### src/rtl/noc_packet_injector_pkg.sv
// Shared NoC injector definitions: header/payload field offsets, FSM encodings, descriptor type.
package noc_packet_injector_pkg;

    localparam int NOC_DATA_WIDTH = 32;

    localparam int DEST_HI = 31;
    localparam int DEST_LO = 24;
    localparam int SRC_HI  = 23;
    localparam int SRC_LO  = 16;
    localparam int LEN_HI  = 15;
    localparam int LEN_LO  = 8;
    localparam int SEQ_HI  = 7;
    localparam int SEQ_LO  = 0;

    // Payload flits carry the packet seq in the SRC slot and the flit index below it
    localparam int PL_SEQ_HI = 23;
    localparam int PL_SEQ_LO = 16;
    localparam int PL_IDX_HI = 15;
    localparam int PL_IDX_LO = 0;

    localparam logic [1:0] INJ_IDLE = 2'd0;
    localparam logic [1:0] INJ_HEAD = 2'd1;
    localparam logic [1:0] INJ_BODY = 2'd2;

    typedef struct packed {
        logic [7:0] dest;
        logic [7:0] len;
        logic [7:0] seq;
    } inj_desc_t;

endpackage

### src/rtl/noc_flit_pack.sv
// Combinational flit formatter: header or payload flit from a packet descriptor and flit index.
module noc_flit_pack
    import noc_packet_injector_pkg::*;
#(
    parameter int DATA_WIDTH = NOC_DATA_WIDTH
) (
    input  logic                  is_header,
    input  logic [7:0]            src_id,
    input  inj_desc_t             desc,
    input  logic [7:0]            cnt,
    output logic [DATA_WIDTH-1:0] flit
);

    always_comb begin
        flit = '0;
        if (is_header) begin
            flit[DEST_HI:DEST_LO] = desc.dest;
            flit[SRC_HI:SRC_LO]   = src_id;
            flit[LEN_HI:LEN_LO]   = desc.len;
            flit[SEQ_HI:SEQ_LO]   = desc.seq;
        end else begin
            flit[PL_SEQ_HI:PL_SEQ_LO] = desc.seq;
            flit[PL_IDX_HI:PL_IDX_LO] = {8'h00, cnt};
        end
    end

endmodule

### src/rtl/noc_packet_injector.sv
// Transmit-side NI: serialises one descriptor into header + len payload flits on a valid/ready link.
module noc_packet_injector
    import noc_packet_injector_pkg::*;
#(
    parameter int         DATA_WIDTH = NOC_DATA_WIDTH,
    parameter logic [7:0] SRC_ID     = 8'd0
) (
    input  logic                  noc_clk,
    input  logic                  noc_rst,
    input  logic                  req_valid,
    output logic                  req_ready,
    input  logic [7:0]            req_dest,
    input  logic [7:0]            req_len,
    output logic                  sender_valid,
    input  logic                  sender_ready,
    output logic [DATA_WIDTH-1:0] sender_flit,
    output logic                  sender_is_header,
    output logic                  sender_is_tail,
    output logic                  pkt_done,
    output logic [15:0]           pkt_count
);

    logic [1:0]            state, state_n;
    inj_desc_t             desc, desc_n;
    logic [7:0]            seq, seq_n;
    logic [7:0]            cnt, cnt_n;
    logic                  accept, xfer, tail_xfer, tail_n;
    logic [DATA_WIDTH-1:0] flit_raw;

    assign accept    = req_valid & req_ready;
    assign xfer      = sender_valid & sender_ready;
    assign tail_xfer = xfer & sender_is_tail;

    always_comb begin
        state_n = state;
        desc_n  = desc;
        seq_n   = seq;
        cnt_n   = cnt;
        case (state)
            INJ_IDLE: if (accept) begin
                state_n     = INJ_HEAD;
                desc_n.dest = req_dest;
                desc_n.len  = req_len;
                desc_n.seq  = seq;
                seq_n       = seq + 8'd1;
            end
            INJ_HEAD: if (xfer) begin
                state_n = (desc.len == 8'd0) ? INJ_IDLE : INJ_BODY;
                cnt_n   = 8'd0;
            end
            INJ_BODY: if (xfer) begin
                if (sender_is_tail) state_n = INJ_IDLE;
                else                cnt_n   = cnt + 8'd1;
            end
            default: state_n = INJ_IDLE;
        endcase
    end

    // Outputs are computed from next-state values so every output is a flop;
    // a stall leaves next == current, which holds the flit and flags.
    always_comb begin
        tail_n = 1'b0;
        if (state_n == INJ_HEAD)      tail_n = (desc_n.len == 8'd0);
        else if (state_n == INJ_BODY) tail_n = (cnt_n == desc_n.len - 8'd1);
    end

    noc_flit_pack #(.DATA_WIDTH(DATA_WIDTH)) u_pack (
        .is_header (state_n == INJ_HEAD),
        .src_id    (SRC_ID),
        .desc      (desc_n),
        .cnt       (cnt_n),
        .flit      (flit_raw)
    );

    always_ff @(posedge noc_clk or posedge noc_rst) begin
        if (noc_rst) begin
            state            <= INJ_IDLE;
            desc             <= '0;
            seq              <= 8'd0;
            cnt              <= 8'd0;
            req_ready        <= 1'b0;
            sender_valid     <= 1'b0;
            sender_flit      <= '0;
            sender_is_header <= 1'b0;
            sender_is_tail   <= 1'b0;
            pkt_done         <= 1'b0;
            pkt_count        <= 16'd0;
        end else begin
            state            <= state_n;
            desc             <= desc_n;
            seq              <= seq_n;
            cnt              <= cnt_n;
            req_ready        <= (state_n == INJ_IDLE);
            sender_valid     <= (state_n != INJ_IDLE);
            sender_flit      <= (state_n == INJ_IDLE) ? '0 : flit_raw;
            sender_is_header <= (state_n == INJ_HEAD);
            sender_is_tail   <= tail_n;
            pkt_done         <= tail_xfer;
            pkt_count        <= pkt_count + 16'(tail_xfer);
        end
    end

endmodule

### config.mk
export PLATFORM = asap7
export DESIGN_NAME = noc_packet_injector
export DESIGN_NICKNAME = d
export VERILOG_FILES = /design/src/rtl/noc_packet_injector_pkg.sv /design/src/rtl/noc_flit_pack.sv /design/src/rtl/noc_packet_injector.sv
export SDC_FILE = /design/constraint.sdc
export NUM_CORES = 1
export LEC_CHECK = 0
export BUFFER_PORTS_ARGS = -buffer_cell BUFx2_ASAP7_75t_R
export CAP_MARGIN = 20
export CORE_AREA = 2 2 13.5 13.7
export CORNER = TC
export DETAILED_ROUTE_END_ITERATION = 10
export DIE_AREA = 0 0 15.5 15.7
export PLACE_DENSITY = 0.72
export SLEW_MARGIN = 30
export SYNTH_ARGS = -nofsm -noshare
export SYNTH_HDL_FRONTEND = slang
export SYNTH_SLANG_ARGS = --single-unit
### constraint.sdc
# times in ps, capacitances in fF
create_clock -name noc_clk -period 446 [get_ports noc_clk]
set_clock_uncertainty 5 [all_clocks]
set_input_delay 44.6 -clock noc_clk [delete_from_list [all_inputs] [get_ports noc_clk]]
set_output_delay 44.6 -clock noc_clk [all_outputs]
set_load 1 [all_outputs]
==> flow_summary.yaml, run 1 <==
cts:
  clk_latency_ps: 66
  clock-sinks: 94
  clk_pin_slew_ps: 26
  htree_levels: 3
  postCtsSetupBuffers: 0
  clk_path_buf_depth: 2
  root_buffer: "BUFx4"
  cts_tree: "built"
  cts-buffers-inserted: 9
placed_design:
  pre_cts_ws_ps: 28.5
  hpwlAfterDp_um: 917
  port_buffers: 72
  gp_congestion: 0.558
route:
  dr.pass1.iters: 3
  routed_wirelength_um: 1180
  drc_errors: 0
  viasPerCell: 6.05
  wl_per_cell_um: 1.73
  postRouteAntennaNets: 0
  vias: 4113
  drt_iter0_markers: 118
worst_setup_path:
  timing.rr.end: "pkt_count[15]"
  cpMostUsedCell: "OR3x1"
  cpPeakStageDelay_ps: 80
  r2r_start: "sender_valid"
  crit_chain: "OR5x1, OR5x1, OR3x1, OR3x1, OR4x1, OR3x1, XNOR2x1"
  crit_type: "reg -> reg"
  crit_arrival_ps: 450
  critPathMaxFanout: 6
  ff2ff_setup_slack_ps: 39
  crit_required_ps: 489
  reg2reg_depth: 7
  slowest_stage: "DFFASRHQNx1"
  cp-start-kind: "register"
  cp-end-kind: "register"
yosys:
  yosys.area_share.adder_pct: 0
  synth-seq-area-share_pct: 55.3
  synth_top_area_share_pct: 55.3
  yosysMostFrequentCell: "DFFASRHQNx1"
  synth-simple-area-share_pct: 19.5
  synthCells: 417
  ys_warn_count: 1
  yosysTopAreaCell: "DFFASRHQNx1"
  ys_types: 32
  synthFlopType: "DFFASRHQNx1"
  ys_ff_latch: 94
  synth-xor-area-share_pct: 5.74
  yosys-top-cells-count: "DFFASRHQNx1 (94), INVx1 (77), AND2x2 (43)"
  async_flop_share_pct: 100
  synth_compound_area_share_pct: 12.1
  synth_comb_area_leader: "simple AND/OR/NAND/NOR gates"
  netlist_top_cells_area: "DFFASRHQNx1 (55%), AND2x2 (5.8%), INVx1 (5.2%)"
  syn_area_um2: 64.5
  syn_area_per_cell_um2: 0.155
global_route:
  overflow: 0
  grt_start_max_net_pins: 59
  grt_pass1_wl_um: 1950
  grt_pass1_vias: 3931
  track_usage_pct: 6.13
timing:
  min_period_ps: 407
  final.setup.tns_ps: 0
  slew_violations: 0
  final_hold_viol_count: 0
  setup_ws_ps: 39.3
  fin_crit_sh_pct: 91.2
  worst_pin_slew_ps: 184
  setup_viol: 0
  rsz0062_at_grt: "no"
  slew_headroom_pct: 42.4
  fmax_mhz: 2460
finish:
  layout-drive-gt1-share_pct: 32.6
  area_growth_pct: 21.0
  diodes: 0
  nFillCells: 696
  fin_nets: 611
power:
  ir_drop_mv: 4.25
  p_leak_nw: 48.9
  power_density_nw_per_um2: 13000
outcome:
  status: "complete, no violations"
floorplanning:
  die_area_um2: 243
  die_w_um: 15.5
  die_h_um: 15.7
  row_count: 42
  initial_core_util_pct: 49.7
  core_um2: 130
  io_pins: 73
flow_run:
  maxCapViolCount: 0
min_path:
  hp-class: "in -> async"
## routing by layer
layer / GRT usage, % / vias up / wire length (um)
M2: 13.4 / 2268 / 443
M5: 2.29 / 0 / 43
M7: 0 / - / 0
M6: 0 / 0 / 0
M4: 2.49 / 46 / 117
M3: 11.9 / 213 / 574
M1: - / 1586 / -
## area by class of cell
type / count / area [um2] / share of cell area [%]
multi-input cells: 226 / 24.1 / 30.9
clock inverters: 4 / 0.365 / 0.467
inverters: 78 / 3.46 / 4.43
repair buffers: 88 / 6.59 / 8.45
clock buffers: 12 / 1.34 / 1.72
well taps: 84 / 2.45 / 3.14
tie cells: 94 / 4.11 / 5.27
flip-flops and latches: 94 / 35.6 / 45.7
## how the worst max path moves through the flow
stage               slack (ps)      startpoint       endpoint
floorplan                   38  sender_is_tail  pkt_count[15]
global placement            32    sender_ready  pkt_count[15]
detailed placement          29    sender_ready  pkt_count[15]
CTS                         41    sender_valid  pkt_count[15]
global route                30    sender_valid  pkt_count[15]
finish                      39    sender_valid  pkt_count[15]
## report_power, final
group          switching [mW]  internal, mW  leakage (nW)
sequential             0.0630         0.358          15.8
combinational           0.227         0.223          31.1
clock                  0.0830        0.0584          2.05
## worst max-delay path: cells and delay by family (launching register included)
family / cells / cell delay (ps)
simple gates: 6 / 289
flops: 1 / 80
xor+xnor: 1 / 14
## layout by cell type, fill, tap and decap left out, types with 2 or more instances in the layout
cell type,Yosys,layout
NOR2x1,19,19
OR3x1,15,15
INVx3,0,2
INVx5,0,2
OA211x2,4,4
AO31x2,2,2
BUFx3,0,7
AO21x1,25,25
DFFASRHQNx1,94,94
OR4x1,7,7
AND4x1,10,10
BUFx8,0,2
XNOR2x2,16,16
XOR2x2,6,6
AND3x1,11,11
NAND2x1,9,9
BUFx4,0,9
AND5x1,4,4
OA21x2,4,4
AO22x1,7,7
OAI21x1,7,7
INVx1,77,76
OA31x2,2,2
NAND3x1,3,3
BUFx2,18,81
AND2x2,43,43
OR2x2,11,11
OR5x1,4,4
AOI21x1,11,11
TIEHIx1,1,94
## cells by family after synthesis
| logic type | count (synthesis) |
|---|---|
| xor gates and xnor gates | 23 |
| and+or+nand+nor | 136 |
| buffers and inverters | 96 |
| other | 1 |
| AOI/OAI and AO/OA | 67 |
| DFF | 94 |
## per-stage QoR
step                power, mW  instances  area [um2]  util [%]  hold WS [ps]
floorplan               0.789        510        68.6         -          49.0
global placement        0.874        656        75.7      58.3          52.0
detailed placement      0.880        656        75.7      58.3          51.9
CTS                      1.02        680        78.0      60.1          6.63
global route             1.06        680        78.0      60.1          3.74
finish                   1.01        680        78.0      60.1          3.59
## what timing repair did
item / 4_1_cts / 5_1_grt
resized for setup: 0 / 0
hold buffers: 8 / 0
endpoints found under the hold margin: 8 / 0
## registers in the layout (all words and copies together) (netlist names)
register          flops
pkt_count            16
seq                   8
sender_is_header      1
sender_is_tail        1
pkt_done              1
req_ready             1
sender_flit          32
state                 1
desc                 24
cnt                   8
sender_valid          1
No activity file was read; power rests on OpenSTA's default activity.
==> inputs of run 2 (changes only) <==
Settings changed: CORE_AREA 2 2 13.5 13.7 to 2 2 13.7 13.9, DIE_AREA 0 0 15.5 15.7 to 0 0 15.7 15.9, SYNTH_HIERARCHICAL set to 1, SYNTH_MINIMUM_KEEP_SIZE set to 0, TNS_END_PERCENT set to 100.
==> run 2 against run 1 <==
Effect of this change:
- the run now ends with negative hold slack unresolved
- register-to-register slack worse by 15 ps
- via count is 3.0% higher
- area after synthesis is 3.5% higher
- first-iteration DRC count is 25% lower
- hold slack worse by 6.5 ps
- power is 6.7% higher
- combinational power is 20% higher
- sequential power is 3% lower
- die area is 2.6% higher
- clock-buffer cell count is 1 lower
- flip-flop and latch count stayed put
- final cell count is 5.7% higher
==> flow_summary.yaml, run 2 <==
cts:
  htree_levels: 3
  clk_latency_ps: 66
  cts_tree: "built"
  clk_path_buf_depth: 2
  clock-sinks: 94
  root_buffer: "BUFx4"
  clk_pin_slew_ps: 27
  cts-buffers-inserted: 9
yosys:
  syn_area_um2: 66.8
  synthFlopType: "DFFASRHQNx1"
  yosysMostFrequentCell: "DFFASRHQNx1"
  ys_warn_count: 33
  synth-seq-area-share_pct: 53.4
  synth_top_area_share_pct: 53.4
  ys_types: 30
  async_flop_share_pct: 100
  syn_area_per_cell_um2: 0.149
  yosys-top-cells-count: "DFFASRHQNx1 (94), AND2x2 (82), INVx1 (81)"
  ys_ff_latch: 94
  synthCells: 449
  netlist_top_cells_area: "DFFASRHQNx1 (53%), AND2x2 (11%), INVx1 (5.3%)"
  yosysTopAreaCell: "DFFASRHQNx1"
timing:
  worst_pin_slew_ps: 167
  holdWs_ps: -2.95
  rsz0062_at_grt: "no"
  fmax_mhz: 2370
  slew_headroom_pct: 47.7
  fin_crit_sh_pct: 94.5
  setup_viol: 0
  min_period_ps: 422
  slew_violations: 0
  final_hold_viol_count: 3
  final.setup.tns_ps: 0
floorplanning:
  die_h_um: 15.9
  core_um2: 135
  io_pins: 73
  row_count: 43
  initial_core_util_pct: 49.5
  die_w_um: 15.7
  die_area_um2: 250
placed_design:
  gp_congestion: 0.518
  port_buffers: 72
  hpwlAfterDp_um: 934
  dp.cells: 697
finish:
  diodes: 0
  fin_nets: 650
  nFillCells: 703
  layout-drive-gt1-share_pct: 38.7
  largest_register_ffs: 32
  final_cell_mix: "DFFASRHQNx1 (94), TIEHIx1 (94), AND2x2 (82)"
  stdcell_count: 719
  largest_registers: "sender_flit x32, desc x24, pkt_count x16"
  area_growth_pct: 20.2
  regMostFlops: "sender_flit"
worst_setup_path:
  r2r_start: "sender_is_tail"
  crit_arrival_ps: 465
  slowest_stage: "DFFASRHQNx1"
  critPathMaxFanout: 5
  cp-start-kind: "register"
  crit_type: "reg -> reg"
  ff2ff_setup_slack_ps: 24
  cp-end-kind: "register"
  crit_required_ps: 489
  reg2reg_depth: 7
  cp-endpoint: "pkt_count[14]"
  crit_start: "sender_is_tail"
  timing.rr.end: "pkt_count[14]"
  crit_chain: "OR3x1, OR2x2, OR5x1, OR3x1, OR5x1, OR4x1, XNOR2x2"
  cpPeakStageDelay_ps: 76
route:
  dr.pass1.iters: 4
  wl_per_cell_um: 1.69
  routed_wirelength_um: 1210
  vias: 4237
  drc_errors: 0
  viasPerCell: 5.89
  postRouteAntennaNets: 0
  drt_iter0_markers: 89
power:
  ir_drop_mv: 4.66
  power_density_nw_per_um2: 13500
  p_leak_nw: 52.6
min_path:
  hp-class: "in -> async"
outcome:
  violations: "negative hold slack"
  status: "complete, but fails checks"
flow_run:
  maxCapViolCount: 0
global_route:
  grt_pass1_wl_um: 1940
  grt_pass1_vias: 3954
  grt_start_max_net_pins: 51
  track_usage_pct: 6.07
  overflow: 0
run 2: cell count changes after synthesis, sizes merged, moves of 6 or more:
cell,delta
AO21,+11
AND2,+39
AND4,-7
NOR2,-6
AO22,-7
XNOR2,+6
run 2: cell families after synthesis:
kind of cell	after synthesis	synth area share [%]
flops	94	53.4
other cells	2	0.131
xor+xnor	28	6.75
compound gates	68	10.7
simple gates	157	21.4
buf+inv	100	7.66
run 2: worst min-delay path by stage:
stage / endpoint / start / cells past startpoint / slack [ps]
3_3_place_gp: desc[7] / desc[7] / 1 / 53
3_5_place_dp: desc[3] / desc[3] / 1 / 52
4_1_cts: sender_flit[20] / noc_rst / 2 / 4
2_1_floorplan: desc[23] / req_dest[7] / 1 / 49
5_1_grt: pkt_count[15] / noc_rst / 2 / 0.2
6_report: pkt_count[15] / noc_rst / 2 / -3
run 2: critical path, delay by kind of cell (launching register included):
family / cells / cell delay (ps)
AND/OR/NAND/NOR: 6 / 291
flip-flops: 1 / 76
XOR/XNOR: 1 / 30
run 2: power breakdown:
group | leakage, nW | total (mW) | internal (mW) | switching [mW]
Sequential | 15.9 | 0.408 | 0.352 | 0.0559
Combinational | 35.0 | 0.541 | 0.286 | 0.256
Clock | 1.73 | 0.131 | 0.0511 | 0.0801
run 2: area by class of cell:
type | count | area (um2) | share of cell area [%]
Sequential cell | 94 | 35.6 | 44.4
Tie cell | 102 | 4.46 | 5.56
Clock buffer | 11 | 1.20 | 1.49
Inverter | 83 | 3.69 | 4.60
Multi-Input combinational cell | 253 | 25.9 | 32.3
Tap cell | 86 | 2.51 | 3.13
Clock inverter | 3 | 0.248 | 0.309
Timing Repair Buffer | 87 | 6.56 | 8.18
run 2: what timing repair did:
| item | in CTS | in global routing |
|---|---|---|
| hold buffers | 8 | 0 |
| endpoints found under the hold margin | 8 | 0 |
| resized for setup | 0 | 0 |
| setup buffers | 0 | 0 |
run 2: routing by layer:
metal  GRT usage [%]  routed length (um)
M7                 0                   0
M4              3.18                 123
M5              2.12                  47
M6                 0                   0
M3              12.0                 597
M2              12.5                 444
run 2: per-stage QoR:
step | setup WS [ps] | power (mW) | cell area [um2] | utilization, % | hold WS [ps]
final | 24.4 | 1.08 | 80.2 | 59.5 | -2.95
after global routing | 16.8 | 1.13 | 80.2 | 59.5 | 0.181
after CTS | 26.3 | 1.09 | 80.2 | 59.5 | 3.75
after detailed placement | 26.3 | 0.958 | 78.2 | 58.0 | 52.2
after global placement | 31.4 | 0.952 | 78.2 | 58.0 | 52.9
after floorplan | 46.1 | 0.876 | 71.2 | - | 49.0
==> inputs of run 3 (changes only) <==
Clock period 446 ps to 462 ps, I/O delays scaled along.
==> run 3 against run 2 <==
Effect of this change:
- the run now ends clean
- sequential share of layout area decreased by 0.15 points
- via count is 0.19% lower
- non-clock buffer count down 2
- final cell count did not move
- global-route usage is 0.21 points higher
- die area did not move
- hold slack better by 11 ps
- final area up 0.35%
- critical path type unchanged
- critical endpoint is now pkt_count[15]
- largest cell class unchanged
==> flow_summary.yaml, run 3 (synthesized netlist as in run 2, its figures left out) <==
floorplanning:
  die_area_um2: 250
  core_um2: 135
  row_count: 43
  io_pins: 73
  initial_core_util_pct: 49.5
  die_h_um: 15.9
  die_w_um: 15.7
placed_design:
  hpwlAfterDp_um: 928
  port_buffers: 72
  dpl-instance-area_um2: 78.0
  dp.cells: 694
  gp_congestion: 0.528
worst_setup_path:
  crit_chain: "OR3x1, OR2x2, OR5x1, OR3x1, OR5x1, OR5x1, XNOR2x1"
  crit_required_ps: 505
  reg2reg_depth: 7
  crit_type: "reg -> reg"
  ff2ff_setup_slack_ps: 40
  timing.rr.end: "pkt_count[15]"
  cp-end-kind: "register"
  slowest_stage: "DFFASRHQNx1"
  r2r_start: "sender_is_tail"
  cpMostUsedCell: "OR5x1"
  crit_arrival_ps: 466
  cpPeakStageDelay_ps: 77
  critPathMaxFanout: 5
  cp-start-kind: "register"
power:
  net-switching-power_uw: 382
  pwr-share-comb_pct: 48.8
  power_density_nw_per_um2: 13200
  p_sw_share_pct: 36.0
  power.internal_uw: 678
  ir_drop_mv: 4.29
  power.share.clock_pct: 13.9
  p_leak_nw: 53.0
  p_seq_share_pct: 37.4
finish:
  stdcell_count: 719
  nFillCells: 728
  fin_area_um2: 80.5
  regMostFlops: "sender_flit"
  fin_nets: 648
  layout-drive-gt1-share_pct: 38.7
  post-route-util_pct: 59.7
  largest_register_ffs: 32
  largest_registers: "sender_flit x32, desc x24, pkt_count x16"
  final_cell_mix: "DFFASRHQNx1 (94), TIEHIx1 (94), AND2x2 (82), BUFx2 (82), INVx1 (80)"
  diodes: 0
  area_growth_pct: 20.6
min_path:
  min-delay-start: "req_len[1]"
  hold_path_end: "desc[9]"
  min_delay_path_depth: 3
  hp-class: "in -> reg"
route:
  routed_wirelength_um: 1220
  drc_errors: 0
  drt_iter0_markers: 86
  wl_per_cell_um: 1.70
  vias: 4229
  postRouteAntennaNets: 0
  dr.pass1.iters: 3
  viasPerCell: 5.88
global_route:
  overflow: 0
  track_usage_pct: 6.28
  grt_pass1_vias: 4008
  grt_pass1_wl_um: 2010
  grt_start_max_net_pins: 59
cts:
  cts_tree: "built"
  clk_latency_ps: 66
  htree_levels: 3
  cts-resized-gates: 0
  clk_path_buf_depth: 2
  root_buffer: "BUFx4"
  hold_buffers: 8
  cts-buffers-inserted: 9
  postCtsSetupBuffers: 0
  clock-sinks: 94
  clk_pin_slew_ps: 28
timing:
  final_hold_viol_count: 0
  final.setup.tns_ps: 0
  setup_viol: 0
  holdWs_ps: 7.95
  slew_headroom_pct: 37.8
  fin_crit_sh_pct: 91.4
  fmax_mhz: 2370
  worst_pin_slew_ps: 199
  slew_violations: 0
  min_period_ps: 422
  rsz0062_at_grt: "no"
outcome:
  status: "complete, no violations"
flow_run:
  maxCapViolCount: 0
## run 3: cell count changes in the layout (fill, tap and decap cells not counted)
cell    change
INVx6       +2
BUFx3       -4
BUFx2       +1
BUFx6f      +1
INVx4       -2
BUFx8       +2
## run 3: worst max-delay path, delay by kind of cell, from the launching register on
family,cells,cell delay (ps)
flip-flops,1,77
AND/OR/NAND/NOR,6,306
XOR/XNOR,1,15
## run 3: routing by layer
layer | GRT usage (%) | routed length, um
M3 | 12.2 | 584
M2 | 13.3 | 455
M5 | 2.60 | 55
M4 | 2.81 | 128
M7 | 0 | 0
M6 | 0 | 0
## run 3: power groups by stage
| stage | clock, mW | combinational (mW) | sequential (mW) |
|---|---|---|---|
| final | 0.147 | 0.517 | 0.396 |
| after global routing | 0.157 | 0.547 | 0.402 |
| after CTS | 0.149 | 0.522 | 0.397 |
| after detailed placement | 0 | 0.519 | 0.404 |
| after global placement | 0 | 0.515 | 0.402 |
| after floorplan | 0 | 0.454 | 0.391 |
## run 3: how the worst max path moves through the flow
stage,from,end,slack (ps),cells past startpoint
floorplan,sender_is_tail,pkt_count[15],62,7
global placement,sender_ready,pkt_count[15],46,9
detailed placement,sender_ready,pkt_count[15],38,9
CTS,sender_is_tail,pkt_count[15],41,7
global route,sender_is_tail,pkt_count[15],33,7
finish,sender_is_tail,pkt_count[15],40,7
## run 3: layout make-up
| cell class | instances | area, um2 | area share, % |
|---|---|---|---|
| Tie cell | 102 | 4.46 | 5.54 |
| Inverter | 83 | 3.69 | 4.58 |
| Timing Repair Buffer | 85 | 6.43 | 7.99 |
| Tap cell | 86 | 2.51 | 3.11 |
| Clock inverter | 3 | 0.306 | 0.380 |
| Clock buffer | 13 | 1.55 | 1.92 |
| Multi-Input combinational cell | 253 | 25.9 | 32.2 |
| Sequential cell | 94 | 35.6 | 44.3 |
## run 3: per-stage QoR
step | setup slack, ps | total power, mW
2_1_floorplan | 62.1 | 0.845
3_3_place_gp | 46.1 | 0.916
3_5_place_dp | 38.5 | 0.923
4_1_cts | 41.0 | 1.07
5_1_grt | 32.6 | 1.11
6_report | 39.6 | 1.06
